`src/rtl/mem_refill_arbiter_if.sv`:
```
// mem_refill_arbiter_if: cache-side fill requests/responses and main-memory read port of the refill arbiter
interface mem_refill_arbiter_if #(
  parameter int ADDR_W = 4,
  parameter int DATA_W = 32
);
  logic load0, load1, doneLoading0, doneLoading1, memRead, memReady, busy, grant;
  logic [ADDR_W-1:0] loadIndex0, loadIndex1, memAddr;
  logic [2*DATA_W-1:0] dataFromMain0, dataFromMain1;
  logic [DATA_W-1:0] memData;
  modport slave (
    input load0, loadIndex0, load1, loadIndex1, memData, memReady,
    output dataFromMain0, doneLoading0, dataFromMain1, doneLoading1, memRead, memAddr, busy, grant
  );
  modport master (
    output load0, loadIndex0, load1, loadIndex1, memData, memReady,
    input dataFromMain0, doneLoading0, dataFromMain1, doneLoading1, memRead, memAddr, busy, grant
  );
endinterface

```
`src/rtl/mem_refill_arbiter.sv`:
```
// mem_refill_arbiter: round-robin arbiter filling two-word cache lines for two ports from word-wide main memory
module mem_refill_arbiter #(
  parameter int ADDR_W = 4,
  parameter int DATA_W = 32
) (
  input logic clk,
  input logic reset,
  mem_refill_arbiter_if.slave bus
);
  typedef enum logic [1:0] {IDLE, RD0, RD1, DONE} state_t;
  state_t r_state, w_state;
  logic [ADDR_W-1:0] r_addr, w_addr;
  logic [DATA_W-1:0] r_lo, w_lo;
  logic [2*DATA_W-1:0] r_data0, w_data0, r_data1, w_data1;
  logic r_read, w_read, r_done0, w_done0, r_done1, w_done1;
  logic r_grant, w_grant, r_last, w_last, r_busy;
  logic w_rdy, w_win, w_load_g;
  assign w_rdy = bus.memReady & r_read;
  // on contention the port that was not served last wins
  assign w_win = (bus.load0 & bus.load1) ? ~r_last : bus.load1;
  assign w_load_g = r_grant ? bus.load1 : bus.load0;
  always_comb begin
    w_state = r_state;
    w_addr = r_addr;
    w_read = r_read;
    w_lo = r_lo;
    w_data0 = r_data0;
    w_data1 = r_data1;
    w_done0 = r_done0;
    w_done1 = r_done1;
    w_grant = r_grant;
    w_last = r_last;
    case (r_state)
      IDLE: if (bus.load0 || bus.load1) begin
        w_state = RD0;
        w_grant = w_win;
        w_last = w_win;
        w_addr = w_win ? bus.loadIndex1 : bus.loadIndex0;
        w_read = 1'b1;
      end
      RD0: if (w_rdy) begin
        w_lo = bus.memData;
        w_addr = r_addr + ADDR_W'(1);
        w_state = RD1;
      end
      RD1: if (w_rdy) begin
        w_read = 1'b0;
        w_state = DONE;
        w_data0 = r_grant ? r_data0 : {bus.memData, r_lo};
        w_data1 = r_grant ? {bus.memData, r_lo} : r_data1;
        w_done0 = ~r_grant;
        w_done1 = r_grant;
      end
      DONE: if (!w_load_g) begin
        w_state = IDLE;
        w_done0 = 1'b0;
        w_done1 = 1'b0;
      end
      default: w_state = IDLE;
    endcase
  end
  always_ff @(posedge clk or posedge reset) begin
    if (reset) begin
      r_state <= IDLE;
      r_addr <= '0;
      r_read <= 1'b0;
      r_lo <= '0;
      r_data0 <= '0;
      r_data1 <= '0;
      r_done0 <= 1'b0;
      r_done1 <= 1'b0;
      r_grant <= 1'b0;
      r_last <= 1'b1;
      r_busy <= 1'b0;
    end else begin
      r_state <= w_state;
      r_addr <= w_addr;
      r_read <= w_read;
      r_lo <= w_lo;
      r_data0 <= w_data0;
      r_data1 <= w_data1;
      r_done0 <= w_done0;
      r_done1 <= w_done1;
      r_grant <= w_grant;
      r_last <= w_last;
      r_busy <= w_state != IDLE;
    end
  end
  assign bus.memAddr = r_addr;
  assign bus.memRead = r_read;
  assign bus.dataFromMain0 = r_data0;
  assign bus.dataFromMain1 = r_data1;
  assign bus.doneLoading0 = r_done0;
  assign bus.doneLoading1 = r_done1;
  assign bus.grant = r_grant;
  assign bus.busy = r_busy;
endmodule

```
`src/flat_wrapper.sv`:
```
// flat-port wrapper written by rule: the top's interface ports become plain ports
module mem_refill_arbiter_flat 
#(
  parameter int ADDR_W = 4,
  parameter int DATA_W = 32
)
  (clk, reset, bus_load0, bus_loadIndex0, bus_load1, bus_loadIndex1, bus_memData, bus_memReady, bus_dataFromMain0, bus_doneLoading0, bus_dataFromMain1, bus_doneLoading1, bus_memRead, bus_memAddr, bus_busy, bus_grant);
  mem_refill_arbiter_if #(.ADDR_W(ADDR_W), .DATA_W(DATA_W)) bus_i ();
  input logic clk;
  input logic reset;
  input wire logic [$bits(bus_i.load0)-1:0] bus_load0;
  input wire logic [$bits(bus_i.loadIndex0)-1:0] bus_loadIndex0;
  input wire logic [$bits(bus_i.load1)-1:0] bus_load1;
  input wire logic [$bits(bus_i.loadIndex1)-1:0] bus_loadIndex1;
  input wire logic [$bits(bus_i.memData)-1:0] bus_memData;
  input wire logic [$bits(bus_i.memReady)-1:0] bus_memReady;
  output wire logic [$bits(bus_i.dataFromMain0)-1:0] bus_dataFromMain0;
  output wire logic [$bits(bus_i.doneLoading0)-1:0] bus_doneLoading0;
  output wire logic [$bits(bus_i.dataFromMain1)-1:0] bus_dataFromMain1;
  output wire logic [$bits(bus_i.doneLoading1)-1:0] bus_doneLoading1;
  output wire logic [$bits(bus_i.memRead)-1:0] bus_memRead;
  output wire logic [$bits(bus_i.memAddr)-1:0] bus_memAddr;
  output wire logic [$bits(bus_i.busy)-1:0] bus_busy;
  output wire logic [$bits(bus_i.grant)-1:0] bus_grant;
  assign bus_i.load0 = bus_load0;
  assign bus_i.loadIndex0 = bus_loadIndex0;
  assign bus_i.load1 = bus_load1;
  assign bus_i.loadIndex1 = bus_loadIndex1;
  assign bus_i.memData = bus_memData;
  assign bus_i.memReady = bus_memReady;
  assign bus_dataFromMain0 = bus_i.dataFromMain0;
  assign bus_doneLoading0 = bus_i.doneLoading0;
  assign bus_dataFromMain1 = bus_i.dataFromMain1;
  assign bus_doneLoading1 = bus_i.doneLoading1;
  assign bus_memRead = bus_i.memRead;
  assign bus_memAddr = bus_i.memAddr;
  assign bus_busy = bus_i.busy;
  assign bus_grant = bus_i.grant;
  mem_refill_arbiter #(.ADDR_W(ADDR_W), .DATA_W(DATA_W)) u_core (.clk(clk), .reset(reset), .bus(bus_i));
endmodule
```
`config.mk`:
```
export PLATFORM = ihp-sg13g2
export DESIGN_NAME = mem_refill_arbiter_flat
export DESIGN_NICKNAME = d
export VERILOG_FILES = /design/src/rtl/mem_refill_arbiter_if.sv /design/src/rtl/mem_refill_arbiter.sv /design/src/flat_wrapper.sv
export SDC_FILE = /design/constraint.sdc
export NUM_CORES = 1
export LEC_CHECK = 0
export BUFFER_PORTS_ARGS = -buffer_cell sg13g2_buf_2
export CORE_UTILIZATION = 37
export CTS_CLUSTER_DIAMETER = 200
export CTS_CLUSTER_SIZE = 5
export DETAILED_ROUTE_END_ITERATION = 8
export SLEW_MARGIN = 20
export SYNTH_ARGS = -nofsm -noshare
export SYNTH_HDL_FRONTEND = slang
export SYNTH_SLANG_ARGS = --single-unit
```
`constraint.sdc`:
```
create_clock -name clk -period 7.7 [get_ports clk]
set_clock_uncertainty 0.05 [all_clocks]
set_input_delay 1.54 -clock clk [delete_from_list [all_inputs] [get_ports clk]]
set_output_delay 1.54 -clock clk [all_outputs]
set_load 0.02 [all_outputs]
```
==> flow_results.xml <==
<?xml version="1.0" encoding="UTF-8"?>
<metrics>
  <group name="drt">
    <metric name="avgRoutedWirePerCell" unit="microns">33.9</metric>
    <metric name="drtAntennaViolNets" unit="">0</metric>
    <metric name="avgViaCountPerCell" unit="">5.96</metric>
    <metric name="final_wirelength" unit="microns">23400</metric>
    <metric name="routed-via-count" unit="">4113</metric>
    <metric name="metal4RoutedLength" unit="microns">175</metric>
    <metric name="initialDrtViolationCount" unit="">107</metric>
    <metric name="metal3RoutedLength" unit="microns">10800</metric>
    <metric name="drt_pre_antenna_iters" unit="">4</metric>
    <metric name="drc" unit="">0</metric>
    <metric name="metal2_length" unit="microns">12400</metric>
  </group>
  <group name="floorplanning">
    <metric name="fp-row-count" unit="">48</metric>
    <metric name="floorplan.die.height" unit="microns">219</metric>
    <metric name="initial_cell_density_of_the_core" unit="%">37.7</metric>
    <metric name="fp.dieW" unit="microns">219</metric>
    <metric name="design.portCount" unit="">182</metric>
    <metric name="die_outline_area" unit="sq um">48100</metric>
    <metric name="core_region_area" unit="sq um">33400</metric>
    <metric name="tap_cells" unit="">0</metric>
  </group>
  <group name="sta">
    <metric name="drv_slew" unit="">0</metric>
    <metric name="rsz0062_at_grt" unit="">no</metric>
    <metric name="timing.setup.tns" unit="ns">0</metric>
    <metric name="setup_violations" unit="">0</metric>
    <metric name="tightest_slew" unit="ns">0.393</metric>
    <metric name="min_clock_period_post_route" unit="ns">3.31</metric>
    <metric name="max-slew-margin-rel" unit="%">84.3</metric>
    <metric name="max_freq" unit="GHz">0.302</metric>
    <metric name="drv_fanout" unit="">1</metric>
    <metric name="final_min_period_over_clock_period" unit="%">43.0</metric>
    <metric name="final-hold-violation-count" unit="">0</metric>
  </group>
  <group name="global_routing">
    <metric name="grt-ovfl-total" unit="">0</metric>
    <metric name="grtUsageTotal" unit="%">6.57</metric>
    <metric name="grt_pass1_wl" unit="microns">36100</metric>
    <metric name="antenna_found_initial" unit="">0</metric>
    <metric name="grt_pass1_vias" unit="">4816</metric>
    <metric name="largest_net_degree_at_the_start_of_global_routing" unit="">17</metric>
  </group>
  <group name="logic_synthesis">
    <metric name="yosysSeqAreaShare" unit="%">67.1</metric>
    <metric name="ys_ff_latch" unit="">172</metric>
    <metric name="synthCells" unit="">420</metric>
    <metric name="ys_warn_count" unit="">1</metric>
    <metric name="synth_area_leaders" unit="">sg13g2_dfrbpq_1 67%, sg13g2_mux2_1 23%, sg13g2_buf_16 2.5%, sg13g2_buf_8 1.5%, sg13g2_o21ai_1 0.72%</metric>
    <metric name="synth_flop_cell" unit="">sg13g2_dfrbpq_1</metric>
    <metric name="postSynthNetCount" unit="">465</metric>
    <metric name="synthesis.area_per_instance" unit="sq um">29.9</metric>
    <metric name="syn-cell-area" unit="sq um">12600</metric>
    <metric name="synth_cell_types" unit="">26</metric>
    <metric name="post-synth-top-area-fraction" unit="%">67.1</metric>
    <metric name="synth_area_leader_cell" unit="">sg13g2_dfrbpq_1</metric>
  </group>
  <group name="worst_setup_path">
    <metric name="crit_fanout" unit="">7</metric>
    <metric name="worstRegToRegCells" unit="">9</metric>
    <metric name="r2r_start" unit="">u_core.r_state[1]</metric>
    <metric name="cp-start-kind" unit="">input pin</metric>
    <metric name="required" unit="ns">7.91</metric>
    <metric name="reg2reg_slack" unit="ns">5.36</metric>
    <metric name="worst_ep_arrival_time" unit="ns">3.52</metric>
    <metric name="reg2reg_to" unit="">u_core.bus.dataFromMain1[43]</metric>
    <metric name="worstSetupPathType" unit="">in -&gt; reg</metric>
    <metric name="cp-end-kind" unit="">flop</metric>
  </group>
  <group name="cts">
    <metric name="postCtsSetupBuffers" unit="">0</metric>
    <metric name="cts_tree" unit="">built</metric>
    <metric name="cts_repair_resize_count" unit="">0</metric>
    <metric name="clk_transition_reported_paths" unit="ns">0.03</metric>
    <metric name="clock_sinks" unit="">172</metric>
    <metric name="clock_tree.buffer_depth" unit="">3</metric>
    <metric name="cts_root_buffer" unit="">sg13g2_buf_8</metric>
    <metric name="worstSkewPairLatency" unit="ns">0.37</metric>
    <metric name="cts_hold_buffers" unit="">0</metric>
    <metric name="cts-htree-levels" unit="">5</metric>
    <metric name="numCtsBuffers" unit="">49</metric>
  </group>
  <group name="cells_and_area">
    <metric name="synthToLayoutAreaGrowth" unit="%">23.7</metric>
    <metric name="layout.cells.most_common_list" unit="">181 x sg13g2_buf_2, 172 x sg13g2_dfrbpq_1, 159 x sg13g2_mux2_1</metric>
    <metric name="nNetsFinal" unit="">725</metric>
    <metric name="final_core_utilization" unit="%">46.6</metric>
    <metric name="layout-drive-gt1-share" unit="%">34.6</metric>
    <metric name="antennaDiodeCount" unit="">0</metric>
    <metric name="mostFrequentLayoutCell" unit="">sg13g2_buf_2</metric>
  </group>
  <group name="status">
    <metric name="failed_checks" unit="">fanout limit</metric>
    <metric name="status" unit="">finished with violations</metric>
  </group>
  <group name="placement">
    <metric name="post-dp-hpwl" unit="microns">17900</metric>
    <metric name="io_buffer_count" unit="">181</metric>
    <metric name="routabilityCongestion" unit="">0.535</metric>
  </group>
  <group name="power_and_ir_drop">
    <metric name="power.leakage" unit="nW">1240</metric>
    <metric name="irDropWorstVdd" unit="mV">2.46</metric>
    <metric name="pwr_density_cell" unit="nW/um^2">240</metric>
  </group>
  <group name="min_path">
    <metric name="worst_hold_path_type" unit="">reg -&gt; reg</metric>
    <metric name="worst_hold_startpoint" unit="">u_core.bus.dataFromMain1[53]</metric>
    <metric name="min_delay_path_depth" unit="">1</metric>
    <metric name="worstHoldEndpoint" unit="">u_core.bus.dataFromMain1[53]</metric>
  </group>
  <group name="flow_run">
    <metric name="timing.max_cap.violations" unit="">0</metric>
  </group>
</metrics>
-- metal layers --
| metal | GRT usage (%) | vias to the layer above | part of all wire, % |
|---|---|---|---|
| Metal1 | - | 2164 | - |
| Metal2 | 15.8 | 1905 | 53 |
| Metal3 | 10.9 | 44 | 46 |
| Metal4 | 0 | 0 | 0.75 |
| Metal5 | 0 | - | 0 |
-- critical path, stage by stage --
cell,delay (ns)
sg13g2_buf_2,0.07
sg13g2_nand4_1,0.33
sg13g2_or2_2,0.31
sg13g2_buf_1,0.17
sg13g2_buf_1,0.19
sg13g2_buf_1,0.19
sg13g2_buf_1,0.19
sg13g2_buf_1,0.18
sg13g2_buf_1,0.18
sg13g2_mux2_1,0.17
-- registers in the layout, indices dropped and copies added, names as in the netlist, 2 cells and up --
signal / cells
u_core.r_lo: 32
u_core.r_state: 2
u_core.bus.dataFromMain1: 64
u_core.bus.memAddr: 4
u_core.bus.dataFromMain0: 64
-- power by group --
part / switching (mW) / internal, mW / total (mW)
clock: 0.291 / 0.621 / 0.913
combinational: 0.414 / 0.440 / 0.854
sequential: 0.169 / 1.79 / 1.96
total: 0.874 / 2.85 / 3.73
-- how the worst max path moves through the flow --
stage                       startpoint                            to
after floorplan                  reset               u_core.bus.busy
after global placement    bus_memReady  u_core.bus.dataFromMain1[43]
after detailed placement  bus_memReady  u_core.bus.dataFromMain1[39]
after CTS                 bus_memReady  u_core.bus.dataFromMain1[38]
after global routing      bus_memReady  u_core.bus.dataFromMain1[38]
final                     bus_memReady  u_core.bus.dataFromMain1[43]
-- logic make-up (layout without fill, tap and decap cells) --
family | count (synthesis) | after routing | synth area share (%)
AOI/OAI and AO/OA | 23 | 23 | 1.90
buffers and inverters | 29 | 299 | 5.13
DFF | 172 | 172 | 67.1
and+or+nand+nor | 33 | 33 | 2.32
muxes | 163 | 163 | 23.6
-- synthesized netlist by cell type (3+ instances only) --
library cell and instances:
sg13g2_and3_1 3, sg13g2_o21ai_1 10, sg13g2_nand2b_1 4, sg13g2_buf_16 7, sg13g2_a22oi_1 5, sg13g2_mux2_1 159
sg13g2_mux2_2 4, sg13g2_dfrbpq_1 172, sg13g2_inv_1 3, sg13g2_a21o_1 3, sg13g2_nor2_1 7, sg13g2_nand2_1 8
sg13g2_a21oi_1 3, sg13g2_buf_8 8, sg13g2_buf_4 5, sg13g2_buf_2 3
-- area by class of cell --
type | instances | area, sq um
multi-input cells | 219 | 3500
fillers | 1837 | 17800
flip-flops and latches | 172 | 8430
clock inverters | 12 | 65.3
inverters | 4 | 23.6
repair buffers | 234 | 2030
clock buffers | 49 | 1500
-- per-stage QoR --
step	cells	hold WS, ns	power [mW]	setup slack, ns	area [sq um]
2_1_floorplan	420	0.247	2.51	2.98	12600
3_3_place_gp	629	0.258	2.82	4.12	14000
3_5_place_dp	629	0.259	2.84	4.00	14000
4_1_cts	690	0.267	3.76	4.39	15500
5_1_grt	690	0.275	3.89	4.27	15500
6_report	690	0.263	3.73	4.39	15500
No activity file was read; power rests on OpenSTA's default activity.
